File: src/rtl/regfile_pkg.sv
// Shared constants and helpers for the parameterised register file.
// Error flag bit positions and a constant clog2 used for address widths.
package regfile_pkg;

   localparam int ERR_RANGE = 0;
   localparam int ERR_RBW   = 1;
   localparam int ERR_W     = 2;

   // Ceiling log2, never below 1 so a 2-entry file still gets an address bit.
   function automatic int clog2(input int n);
      int r;
      r = 1;
      for (int i = 1; i < 31; i++) begin
         if ((1 << i) < n) begin
            r = i + 1;
         end
      end
      return r;
   endfunction

endpackage

File: src/rtl/regfile_rdport.sv
// Combinational read port: range check, bypass mux, valid lookup, error detect.
// Zero latency; no backpressure, result follows the address in the same cycle.
module regfile_rdport
   import regfile_pkg::*;
#(
   parameter int WIDTH = 9,
   parameter int DEPTH = 8,
   parameter int AW    = 3
) (
   input  logic                         en,
   input  logic [AW-1:0]                addr,
   input  logic [DEPTH-1:0][WIDTH-1:0]  mem,
   input  logic [DEPTH-1:0]             valid,
   input  logic                         byp_en,
   input  logic [AW-1:0]                byp_addr,
   input  logic [WIDTH-1:0]             byp_data,
   output logic [WIDTH-1:0]             data,
   output logic                         vld,
   output logic                         err_range,
   output logic                         err_rbw
);

   logic in_range;
   logic byp_hit;

   assign in_range = int'(addr) < DEPTH;
   assign byp_hit  = byp_en && (byp_addr == addr);

   always_comb begin
      data      = '0;
      vld       = 1'b0;
      err_range = 1'b0;
      err_rbw   = 1'b0;
      if (en) begin
         if (!in_range) begin
            err_range = 1'b1;
         end else if (byp_hit) begin
            data = byp_data;
            vld  = 1'b1;
         end else begin
            data    = mem[addr];
            vld     = valid[addr];
            // An unwritten entry still reads as its (reset) contents, but is flagged.
            err_rbw = !valid[addr];
         end
      end
   end

endmodule

File: src/rtl/regfile_param.sv
// Register file, 1 write + 2 combinational read ports, valid bits and sticky errors.
// Reads have zero latency, writes land on the next edge; optional write-to-read bypass via REGFILE_PARAM_BYPASS_EN.
module regfile_param
   import regfile_pkg::*;
#(
   parameter  int WIDTH = 9,
   parameter  int DEPTH = 8,
   localparam int AW    = clog2(DEPTH)
) (
   input  logic             clk,
   input  logic             rst,
   input  logic             chosen,
   input  logic             w_en,
   input  logic [AW-1:0]    w_addr,
   input  logic [WIDTH-1:0] w_data,
   input  logic             r_en_a,
   input  logic             r_en_b,
   input  logic [AW-1:0]    r_addr_a,
   input  logic [AW-1:0]    r_addr_b,
   output logic [WIDTH-1:0] r_data_a,
   output logic [WIDTH-1:0] r_data_b,
   output logic             r_vld_a,
   output logic             r_vld_b,
   input  logic             err_clr,
   output logic [ERR_W-1:0] err
);

   logic [DEPTH-1:0][WIDTH-1:0] mem;
   logic [DEPTH-1:0]            valid;
   logic                        w_in_range;
   logic                        wr_ok;
   logic                        byp_en;
   logic                        a_err_range, a_err_rbw;
   logic                        b_err_range, b_err_rbw;
   logic [ERR_W-1:0]            err_set;

   assign w_in_range = int'(w_addr) < DEPTH;
   assign wr_ok      = chosen && w_en && w_in_range;

`ifdef REGFILE_PARAM_BYPASS_EN
   // A write that reset is about to discard must not be forwarded either.
   assign byp_en = wr_ok && rst;
`else
   assign byp_en = 1'b0;
`endif

   always_ff @(posedge clk) begin
      if (!rst) begin
         mem   <= '0;
         valid <= '0;
      end else if (wr_ok) begin
         mem[w_addr]   <= w_data;
         valid[w_addr] <= 1'b1;
      end
   end

   regfile_rdport #(.WIDTH(WIDTH), .DEPTH(DEPTH), .AW(AW)) u_rd_a (
      .en        (r_en_a),
      .addr      (r_addr_a),
      .mem       (mem),
      .valid     (valid),
      .byp_en    (byp_en),
      .byp_addr  (w_addr),
      .byp_data  (w_data),
      .data      (r_data_a),
      .vld       (r_vld_a),
      .err_range (a_err_range),
      .err_rbw   (a_err_rbw)
   );

   regfile_rdport #(.WIDTH(WIDTH), .DEPTH(DEPTH), .AW(AW)) u_rd_b (
      .en        (r_en_b),
      .addr      (r_addr_b),
      .mem       (mem),
      .valid     (valid),
      .byp_en    (byp_en),
      .byp_addr  (w_addr),
      .byp_data  (w_data),
      .data      (r_data_b),
      .vld       (r_vld_b),
      .err_range (b_err_range),
      .err_rbw   (b_err_rbw)
   );

   assign err_set[ERR_RANGE] = chosen && ((w_en && !w_in_range) || a_err_range || b_err_range);
   assign err_set[ERR_RBW]   = chosen && (a_err_rbw || b_err_rbw);

   // New errors override a simultaneous clear.
   always_ff @(posedge clk) begin
      if (!rst) begin
         err <= '0;
      end else begin
         err <= (err_clr ? '0 : err) | err_set;
      end
   end

endmodule

File: config.mk
export PLATFORM = asap7
export DESIGN_NAME = regfile_param
export DESIGN_NICKNAME = d
export VERILOG_FILES = /design/src/rtl/regfile_pkg.sv /design/src/rtl/regfile_rdport.sv /design/src/rtl/regfile_param.sv
export SDC_FILE = /design/constraint.sdc
export NUM_CORES = 1
export LEC_CHECK = 0
export CAP_MARGIN = 20
export CORE_UTILIZATION = 53
export CORNER = TC
export CTS_BUF_LIST = BUFx4_ASAP7_75t_R BUFx8_ASAP7_75t_R
export DETAILED_ROUTE_END_ITERATION = 6
export DONT_BUFFER_PORTS = 1
export GPL_ROUTABILITY_DRIVEN = 1
export PLACE_DENSITY_LB_ADDON = 0.15
export REMOVE_ABC_BUFFERS = 1
export SLEW_MARGIN = 10
export SYNTH_ARGS = -nofsm -noshare
export SYNTH_HDL_FRONTEND = slang
export SYNTH_SLANG_ARGS = --single-unit
File: constraint.sdc
# times in ps, capacitances in fF
create_clock -name clk -period 335 [get_ports clk]
set_clock_uncertainty 15 [all_clocks]
set_input_delay 33.5 -clock clk [delete_from_list [all_inputs] [get_ports clk]]
set_output_delay 33.5 -clock clk [all_outputs]
set_load 1 [all_outputs]
==> impl_results.md, run 1 <==
* Worst-path maximum fanout at 3
* Largest net degree at the start of global routing at 75
* Die X at 13.5 microns
* Die area at 183 sq um
* Worst-skew pair later-pin latency at 66 ps
* Design Area, Final at 72.8 sq um
* CP required at 287 ps
* CP Capture Type: output pin
* Routed WL per cell at 2.48 microns
* CTS root buf: BUFx4
* Clock-pin slew on the worst setup and hold paths at 29 ps
* Syn-to-layout area delta at 3.23%
* 1st-pass router iterations at 4
* All-layer global routing usage at 11.4%
* TNS Setup at 0 ps
* Pre-CTS setup slack at 71.5 ps
* Final hold slack at 2.20 ps
* Min-Delay Path Class: primary input to flop
* Die Span Y at 13.5 microns
* First-pass GRT wire length at 2560 microns
* FILL cells at 719
* Synthesized cell area at 70.5 sq um
* Total Nets Final at 612
* Cells after Synth at 582
* Placed cell area at 68.4 sq um
* # DRC at 0
* Max Freq at 3320 MHz
* Ant. Diodes at 0
* Core ar. at 130 sq um
* RD Place Congestion at 0.534
* Synthesis Warnings at 1
* VDD IR max at 0.00230 V
* Site Rows at 42
* Yosys top cell area share at 33.5%
* Clock tree buffer depth at 2
* DRT iter0 DRCs at 165
* Final antenna-violating net count at 0
* CP Class: flop to output pin
* CTS H-Tree Depth at 3
* Initial core utilization at 54.0%
* Final worst slack at 33.8 ps
* Vias per cell at 8.09
* Setup repair bufs after CTS at 0
* Final Critical Period at 301 ps
* Period utilization at 89.9%
* CP startpoint kind: flop
* LEAKAGE at 66.1 nW
* CTS Sinks at 81
* Via count at 5,470
* Rel. slew slack at 26.8%
* Max-Cap Viols at 0
* Fraction of layout cells with a size suffix above 1 at 37.2%
* Outcome: finished, final reports clean
* Post-synth cell types at 20
* Synth top area cells: DFFHQNx1 34%, OA211x2 24%, NAND2x1 16%
* GRT overflow at 0
* Fin. max-slew vios at 0
* Sequential-to-total area share from yosys stat at 33.5%
* Avg Cell Area, Syn at 0.121 sq um
* #FFs+latches synth at 81
* Power per cell area at 7670 nW/um^2
* Final-report hold violation count at 0
* # setup viols final at 0
* RSZ-0062 raised after global routing: no
* Synth area leader: DFFHQNx1
* Num CTS Buffers at 9
* Io pins at 47
* IO Port Bufs at 0
* Post-Route WL at 1680 microns
* Detailed Place HPWL at 989 microns
* Transition time of the tightest slew-check pin at 234 ps
* CTS tree: done
* Arrival time worst endpoint at 253 ps
* Total power at 0.558 mW
* Vias in the first global route at 4,839
## cell usage after synthesis
library cell	n
AND2x2	4
AND3x1	3
AO21x1	46
AO32x1	2
AOI21x1	8
BUFx2	28
BUFx3	3
BUFx4f	3
BUFx6f	18
DFFHQNx1	81
INVx1	54
INVx2	1
NAND2x1	129
NOR2x1	19
OA211x2	148
OA21x2	3
OA33x2	1
OAI21x1	1
OR3x1	29
TIELOx1	1
## state kept, by name, indices dropped and copies added, names as in the netlist
name	flops
mem	72
err	1
valid	8
## final timing paths
kind,startpoint,endpoint,slack [ps],cells past startpoint
hold / removal,r_en_b,err[1],2,5
setup / recovery,mem[10],r_data_b[1],34,4
hold reg to reg,valid[0],valid[0],38,1
setup reg to reg,valid[0],err[1],72,8
## what timing repair did
item                       in CTS  in global routing
hold endpoints to repair       81                  0
setup endpoints to repair       0                  1
resized for setup               0                  1
hold buffers                   37                  0
## power by group
group | switching (mW) | internal [mW]
clock | 0.111 | 0.0671
combinational | 0.0368 | 0.0428
sequential | 0.00623 | 0.294
total | 0.154 | 0.404
## critical path, cell delays in order, from the launching register on
cell and delay [ps]:
DFFHQNx1 69, NAND2x1 12, OA211x2 38, OR3x1 28, OA211x2 38
## metrics by stage
step / utilization [%] / instances
floorplan: - / 530
global placement: 52.5 / 623
detailed placement: 52.5 / 623
CTS: 55.8 / 676
global route: 55.8 / 676
finish: 55.8 / 676
## cell families after synthesis
group	synth area share (%)
compound gates	32.7
buf+inv	10.9
flops	33.5
other cells	0.0621
simple gates	22.8
## final cells by class
class | count | area (sq um) | share of cell area, %
Multi-Input combinational cell | 393 | 39.1 | 53.8
Sequential cell | 81 | 23.6 | 32.5
Timing Repair Buffer | 46 | 3.48 | 4.79
Tap cell | 84 | 2.45 | 3.37
Inverter | 55 | 2.43 | 3.35
Clock buffer | 10 | 1.09 | 1.50
Clock inverter | 6 | 0.510 | 0.701
Tie cell | 1 | 0.0437 | 0.0601
## placed cells by master (no fill, tap or decap), drive strengths merged
cell / synthesis / layout
AO32: 2 / 2
AOI21: 8 / 8
AND2: 4 / 4
OAI21: 1 / 1
DFFHQN: 81 / 81
TIELO: 1 / 1
OR3: 29 / 29
BUF: 52 / 56
OA21: 3 / 3
NAND2: 129 / 129
NOR2: 19 / 19
AO21: 46 / 46
OA211: 148 / 148
OA33: 1 / 1
AND3: 3 / 3
INV: 55 / 61
## per-layer routing
layer	up-vias	wire length [microns]	track usage, %
M1	2046	-	-
M2	2986	614	26.4
M3	388	817	23.3
M4	50	195	2.58
M5	0	48	3.23
M6	0	0	0
M7	-	0	0
No activity file was read; power rests on OpenSTA's default activity.
==> run 2: changes to the inputs <==
--- a/config.mk
+++ b/config.mk
@@ -5,6 +5,7 @@
 export SDC_FILE = /design/constraint.sdc
 export NUM_CORES = 1
 export LEC_CHECK = 0
+export ABC_AREA = 1
 export CAP_MARGIN = 20
 export CORE_UTILIZATION = 53
 export CORNER = TC
@@ -12,6 +13,7 @@
 export DETAILED_ROUTE_END_ITERATION = 6
 export DONT_BUFFER_PORTS = 1
 export GPL_ROUTABILITY_DRIVEN = 1
+export MAX_ROUTING_LAYER = M5
 export PLACE_DENSITY_LB_ADDON = 0.15
 export REMOVE_ABC_BUFFERS = 1
 export SLEW_MARGIN = 10
==> run 2 against run 1 <==
Compared with the run above:
- final cell count up 3.0%
- maximum frequency up 8.2%
- critical endpoint is now r_vld_b
- sequential share of layout area down 0.078 points
- first-iteration DRC count down 25%
- flip-flop and latch count unchanged
- critical path depth up 1
- critical path type unchanged
- combinational power up 14%
==> impl_results.md, run 2 <==
* Outcome: finished, final reports clean (unchanged)
* CTS H-Tree Depth at 3 (unchanged)
* CP max-delay cell: DFFHQNx1 (unchanged)
* Top Registers: mem x72, valid x8, err x1 (unchanged)
* Cell mode on critical path: NAND2x1 (was OA211x2)
* Min-Delay Path Class: primary input to flop (unchanged)
* 1st-pass router iterations at 6 (was 4)
* Multi-input logic area at 38.0 sq um (was 39.1 sq um)
* Via count at 5,299 (was 5,470)
* Max Freq at 3590 MHz (was 3320 MHz)
* Reg2Reg Setup Slack at 80 ps (was 72 ps)
* Die area at 183 sq um (about the same)
* Final antenna-violating net count at 0 (unchanged)
* Die X at 13.5 microns (about the same)
* Synth top area cells: DFFHQNx1 34%, AO21x1 24%, AOI21x1 12% (was DFFHQNx1 34%, OA211x2 24%, NAND2x1 16%)
* Synthesized cell area at 70.3 sq um (was 70.5 sq um)
* Die Span Y at 13.5 microns (about the same)
* Max FFs per register at 72 (unchanged)
* CTS Sinks at 81 (unchanged)
* Design Area, Final at 72.9 sq um (was 72.8 sq um)
* RSZ-0062 raised after global routing: no (unchanged)
* # DRC at 0 (unchanged)
* CP Capture Type: output pin (unchanged)
* Synth area leader: DFFHQNx1 (unchanged)
* CP Class: flop to output pin (unchanged)
* Sequential Area at 23.6 sq um (unchanged)
* Initial core utilization at 54.2% (was 54.0%)
* CP startpoint kind: flop (unchanged)
* Setup repair bufs after CTS at 0 (unchanged)
* Max-Cap Viols at 0 (unchanged)
* # setup viols final at 0 (unchanged)
* DRT iter0 DRCs at 123 (was 165)
* Cells after Synth at 593 (was 582)
* Fin. max-slew vios at 0 (unchanged)
* Reg-to-Reg Start: valid[0] (unchanged)
* Finished Core Util at 56.2% (was 55.8%)
* Largest net degree at the start of global routing at 44 (was 75)
* Worst-path maximum fanout at 2 (was 3)
* Syn-to-layout area delta at 3.71% (was 3.23%)
* Final-report hold violation count at 0 (unchanged)
* Core ar. at 130 sq um (about the same)
* CTS root buf: BUFx4 (unchanged)
* Synth top cells by count: 190 x AO21x1, 81 x DFFHQNx1, 71 x AOI21x1 (was 148 x OA211x2, 129 x NAND2x1, 81 x DFFHQNx1)
* Post-cts repair resize count at 0 (unchanged)
* Power per cell area at 7630 nW/um^2 (was 7670 nW/um^2)
* Fraction of layout cells with a size suffix above 1 at 23.7% (was 37.2%)
* Total Nets Final at 632 (was 612)
* Avg Cell Area, Syn at 0.119 sq um (was 0.121 sq um)
* Yosys top cell area share at 33.6% (was 33.5%)
* Async SR Flop Fraction at 0% (unchanged)
* Detailed Place HPWL at 973 microns (was 989 microns)
* Total power at 0.556 mW (was 0.558 mW)
* First-pass GRT wire length at 2530 microns (was 2560 microns)
* Clock tree buffer depth at 2 (unchanged)
* Top-count cell post-synth: AO21x1 (was OA211x2)
* All-layer global routing usage at 14.8% (was 11.4%)
* Top FF cell, synth: DFFHQNx1 (unchanged)
* WHS Endpoint: mem[44] (was err[1])
* Clock-pin slew on the worst setup and hold paths at 28 ps (was 29 ps)
* Io pins at 47 (unchanged)
* VDD IR max at 0.00295 V (was 0.00230 V)
* Site Rows at 42 (unchanged)
* Vias in the first global route at 4,885 (was 4,839)
* CP max stage delay at 60 ps (was 69 ps)
* Hold path cells at 3 (was 5)
* Synthesis Warnings at 1 (unchanged)
* GRT overflow at 0 (unchanged)
* LEAKAGE at 65.2 nW (was 66.1 nW)
* Startpoint of the worst hold path: rst (was r_en_b)
* Worst-skew pair later-pin latency at 66 ps (about the same)
* Terminus of the critical flop-to-flop path: err[1] (unchanged)
* Period utilization at 83.1% (was 89.9%)
* Final Critical Period at 278 ps (was 301 ps)
* CP required at 287 ps (about the same)
* FILL cells at 721 (was 719)
* Largest reg by FF count: mem (unchanged)
* Transition time of the tightest slew-check pin at 167 ps (was 234 ps)
* Arrival time worst endpoint at 230 ps (was 253 ps)
* Num CTS Buffers at 9 (unchanged)
* TNS Setup at 0 ps (unchanged)
* Largest delay share family, worst path: flip-flops (was compound AO/OA/AOI/OAI gates)
* Worst Path Buf+Inv at 1 (was 0)
* Post-synth cell types at 18 (was 20)
* Critical path, cell by cell: INVx1 > NAND2x1 > AO21x1 > NAND2x1 > AND3x1 (was NAND2x1 > OA211x2 > OR3x1 > OA211x2)
* IO Port Bufs at 0 (unchanged)
* #FFs+latches synth at 81 (unchanged)
* CTS tree: done (unchanged)
* Most frequent cells in the layout: 190 x AO21x1, 81 x DFFHQNx1, 71 x AOI21x1 (was 148 x OA211x2, 129 x NAND2x1, 81 x DFFHQNx1)
* Routed WL per cell at 2.35 microns (was 2.48 microns)
* RD Place Congestion at 0.576 (was 0.534)
* Placed cell area at 68.1 sq um (was 68.4 sq um)
* Ant. Diodes at 0 (unchanged)
* Vias per cell at 7.61 (was 8.09)
* Rel. slew slack at 48.0% (was 26.8%)
* Post-Route WL at 1640 microns (was 1680 microns)
* Sequential-to-total area share from yosys stat at 33.6% (was 33.5%)
* Most common cell after layout, fill and taps aside: AO21x1 (was OA211x2)
* R2R cell count at 10 (was 8)
-- run 2: final cells by class --
type | instances | share of cell area, %
Multi-Input combinational cell | 392 | 52.1
Sequential cell | 81 | 32.4
Timing Repair Buffer | 55 | 5.92
Inverter | 67 | 4.16
Tap cell | 84 | 3.36
Clock buffer | 9 | 1.26
Clock inverter | 7 | 0.760
Tie cell | 1 | 0.0600
-- run 2: worst register-to-register path, stage delays in order, from the launching register on --
cell,delay [ps]
DFFHQNx1,61
INVx1,19
NAND2x1,16
AO21x1,22
NAND2x1,12
AOI21x1,16
OAI21x1,14
BUFx2,21
AOI21x1,11
BUFx2,21
BUFx2,16
-- run 2: how the worst max path moves through the flow --
stage,endpoint,from,cells past startpoint
after global routing,r_vld_b,valid[0],5
after CTS,r_vld_b,valid[0],5
after detailed placement,err[1],r_addr_a[1],7
after global placement,err[1],r_addr_a[1],7
final,r_vld_b,valid[0],5
after floorplan,mem[0],rst,3
-- run 2: stage by stage --
stage               worst slack (ps)  instances  hold WS [ps]
floorplan                       57.2        541          21.3
detailed placement              81.2        634          22.3
CTS                             53.9        695         0.325
finish                          56.6        696          1.58
global placement                83.3        634          22.0
global route                    43.2        696        0.0727
-- run 2: power breakdown --
part,switching (mW),total (mW),internal [mW]
clock,0.108,0.166,0.0577
sequential,0.00583,0.299,0.294
combinational,0.0486,0.0910,0.0424
-- run 2: cell families after synthesis --
group                  synth area share, %
other                               0.0622
AOI/OAI and AO/OA                     46.7
and+or+nand+nor                       7.34
DFF                                   33.6
buffers and inverters                 12.3
-- run 2: per-layer routing --
layer | GRT usage (%) | wire [microns] | part of all wire, % | vias to the layer above
M7 | - | 0 | 0 | -
M6 | - | 0 | 0 | 0
M5 | 3.37 | 46 | 2.8 | 0
M4 | 2.85 | 157 | 9.6 | 50
M3 | 23.8 | 822 | 50 | 324
M2 | 25.0 | 611 | 37 | 2855
M1 | - | - | - | 2070
-- run 2: what timing repair did --
item / in CTS / in global routing
hold buffers: 45 / 1
hold endpoints to repair: 79 / 1
endpoints found under the setup margin: 0 / 0
==> run 3: changes to the inputs <==
==> constraint.sdc (replaced) <==
# times in ps, capacitances in fF
create_clock -name clk -period 230 [get_ports clk]
set_clock_uncertainty 15 [all_clocks]
set_input_delay 23 -clock clk [delete_from_list [all_inputs] [get_ports clk]]
set_output_delay 23 -clock clk [all_outputs]
set_load 1 [all_outputs]
==> run 3 against run 2 <==
Compared with the run above:
- the flow now finishes with violations (negative setup slack)
- global-route usage up 0.18 points
- clock power up 55%
- worst hold slack worse by 1.5 ps
- core utilization up 3.9 points
- critical path depth unchanged
- largest power group unchanged
- die area unchanged
- flip-flop and latch count unchanged
==> impl_results.md, run 3 (synthesis gave the netlist of run 2 again) <==
* Critical path, cell by cell: INVx1 > NAND2x1 > AO21x1 > NAND2x1 > AND3x1 (unchanged)
* Reg2Reg Setup Slack at 9 ps (was 80 ps)
* Die Span Y at 13.5 microns (unchanged)
* Final-report hold violation count at 0 (unchanged)
* Period utilization at 112%
* Most common cell after layout, fill and taps aside: AO21x1 (unchanged)
* Post-Route WL at 1710 microns (was 1640 microns)
* Detailed Place HPWL at 1030 microns (was 973 microns)
* Ant. Diodes at 0 (unchanged)
* CTS H-Tree Depth at 3 (unchanged)
* Num CTS Buffers at 9 (unchanged)
* Die area at 183 sq um (unchanged)
* Pint at 0.623 mW (was 0.394 mW)
* Sequential power share at 51.7% (was 53.8%)
* NetSw at 0.220 mW (was 0.163 mW)
* CP Capture Point: r_vld_b (unchanged)
* Site Rows at 42 (unchanged)
* Transition time of the tightest slew-check pin at 137 ps (was 167 ps)
* Io pins at 47 (unchanged)
* RSZ-0062 raised after global routing: yes (was no)
* 1st-pass router iterations at 4 (was 6)
* All-layer global routing usage at 15.0% (was 14.8%)
* Die X at 13.5 microns (unchanged)
* # setup viols final at 20 (was 0)
* Final antenna-violating net count at 0 (unchanged)
* Max-Cap Viols at 0 (unchanged)
* Final worst slack at -28.3 ps (was 56.6 ps)
* DR WL M3 at 880 microns (was 822 microns)
* # DRC at 0 (unchanged)
* RD Place Congestion at 0.568 (was 0.576)
* Sw frac at 26.1% (was 29.2%)
* Final Critical Period at 258 ps
* Total Nets Final at 688 (was 632)
* DRT iter0 DRCs at 133 (was 123)
* Clock-pin slew on the worst setup and hold paths at 23 ps (was 28 ps)
* Placed cell count at 644 (was 634)
* Worst-skew pair later-pin latency at 64 ps (was 66 ps)
* Final Non-Filler Cells at 750 (was 696)
* Finished Core Util at 60.1% (was 56.2%)
* Total power at 0.843 mW (was 0.556 mW)
* Clock tree buffer depth at 2 (unchanged)
* Initial core utilization at 54.2% (unchanged)
* Largest reg by FF count: mem (unchanged)
* Routed WL per cell at 2.28 microns (was 2.35 microns)
* Combinational share of power at 17.6% (was 16.4%)
* IO Port Bufs at 0 (unchanged)
* Largest net degree at the start of global routing at 44 (unchanged)
* CTS root buf: BUFx4 (unchanged)
* CP Capture Type: output pin (unchanged)
* Min-Delay Path Class: primary input to flop (unchanged)
* First-pass GRT wire length at 2570 microns (was 2530 microns)
* Crit path launch: valid[2] (was valid[0])
* FILL cells at 750 (was 721)
* VDD IR max at 0.00338 V (was 0.00295 V)
* Core ar. at 130 sq um (unchanged)
* Terminus of the critical flop-to-flop path: err[1] (unchanged)
* Clk pwr share at 30.6% (was 29.8%)
* Max Freq at 3870 MHz
* Power per cell area at 10,800 nW/um^2 (was 7630 nW/um^2)
* CP max-delay cell: DFFHQNx1 (unchanged)
* Rel. slew slack at 57.1% (was 48.0%)
* R2R cell count at 8 (was 10)
* GRT overflow at 0 (unchanged)
* LEAKAGE at 74.4 nW (was 65.2 nW)
* CTS Sinks at 81 (unchanged)
* CP Class: flop to output pin (unchanged)
* CP max stage delay at 59 ps (was 60 ps)
* Fraction of layout cells with a size suffix above 1 at 30.0% (was 23.7%)
* CP required at 192 ps (was 287 ps)
* Via count at 5,653 (was 5,299)
* Outcome: complete, but fails checks (was finished, final reports clean)
* Violated checks: negative setup slack
* Max FFs per register at 72 (unchanged)
* Worst-path maximum fanout at 2 (unchanged)
* Wire length on M4 at 197 microns (was 157 microns)
* Most frequent cells in the layout: 190 x AO21x1, 81 x DFFHQNx1, 71 x AOI21x1 (unchanged)
* Arrival time worst endpoint at 220 ps (was 230 ps)
* Fin. max-slew vios at 0 (unchanged)
* Cell mode on critical path: NAND2x1 (unchanged)
* CTS tree: done (unchanged)
* Vias in the first global route at 4,959 (was 4,885)
* Vias per cell at 7.54 (was 7.61)
* Syn-to-layout area delta at 10.9% (was 3.71%)
* WL M2 at 598 microns (was 611 microns)
* CP startpoint kind: flop (unchanged)
* Top Registers: mem x72, valid x8, err x1 (unchanged)
* Reg-to-Reg Start: valid[7] (was valid[0])
[run 3: cell types whose count changed in the layout (fill, tap and decap cells not counted), sizes merged]
cell and change:
BUF +61, INV -7
[run 3: per-layer routing]
| metal | up-vias | share of wire (%) | track usage, % |
|---|---|---|---|
| M2 | 3053 | 35 | 24.5 |
| M7 | - | 0 | - |
| M6 | 0 | 0 | - |
| M1 | 2180 | - | - |
| M5 | 0 | 1.9 | 2.98 |
| M4 | 46 | 12 | 2.80 |
| M3 | 374 | 51 | 25.2 |
[run 3: area by class of cell]
cell class	instances	area, sq um	share of cell area [%]
tap	84	2.45	3.14
sequential	81	23.6	30.3
tie	1	0.0437	0.0561
inverter	67	3.05	3.91
multi-input combinational	392	38.0	48.7
timing repair buffer	111	9.29	11.9
clock buffer	14	1.57	2.02
[run 3: power groups by stage]
stage	combinational [mW]	sequential, mW	clock (mW)
2_1_floorplan	0.102	0.453	0
3_3_place_gp	0.118	0.454	0
3_5_place_dp	0.120	0.454	0
4_1_cts	0.143	0.436	0.258
5_1_grt	0.155	0.437	0.272
6_report	0.149	0.436	0.258
[run 3: worst min-delay path by stage]
| stage | slack (ps) | cells past startpoint | startpoint | to |
|---|---|---|---|---|
| final | 0.04 | 4 | w_addr[2] | valid[4] |
| after global routing | -0.7 | 4 | w_addr[2] | valid[4] |
| after CTS | 0.3 | 4 | w_addr[2] | valid[4] |
| after detailed placement | 12 | 2 | chosen | err[1] |
| after global placement | 12 | 2 | chosen | err[1] |
| after floorplan | 11 | 2 | chosen | err[1] |
[run 3: critical path, delay by kind of cell (launching register included)]
family / cells / cell delay [ps]
AND/OR/NAND/NOR: 3 / 54
AO/OA/AOI/OAI: 1 / 23
buffers and inverters: 1 / 19
flip-flops: 1 / 59
[run 3: metrics by stage]
stage	setup TNS [ps]	hold slack, ps	cell area (sq um)	worst slack [ps]
3_3_place_gp	0	11.7	69.3	27.7
3_5_place_dp	0	11.8	69.3	25.6
6_report	-403	0.0377	78.0	-28.3
2_1_floorplan	-1385	10.8	64.7	-37.3
4_1_cts	-440	0.264	76.6	-29.0
5_1_grt	-584	-0.660	78.0	-36.9
[run 3: timing repair]
| action | 4_1_cts | 5_1_grt |
|---|---|---|
| resized for setup | 1 | 0 |
| hold buffers | 55 | 11 |
| endpoints found under the hold margin | 81 | 3 |
| pin swaps | 30 | 27 |
| endpoints found under the setup margin | 20 | 21 |
| setup buffers | 19 | 8 |
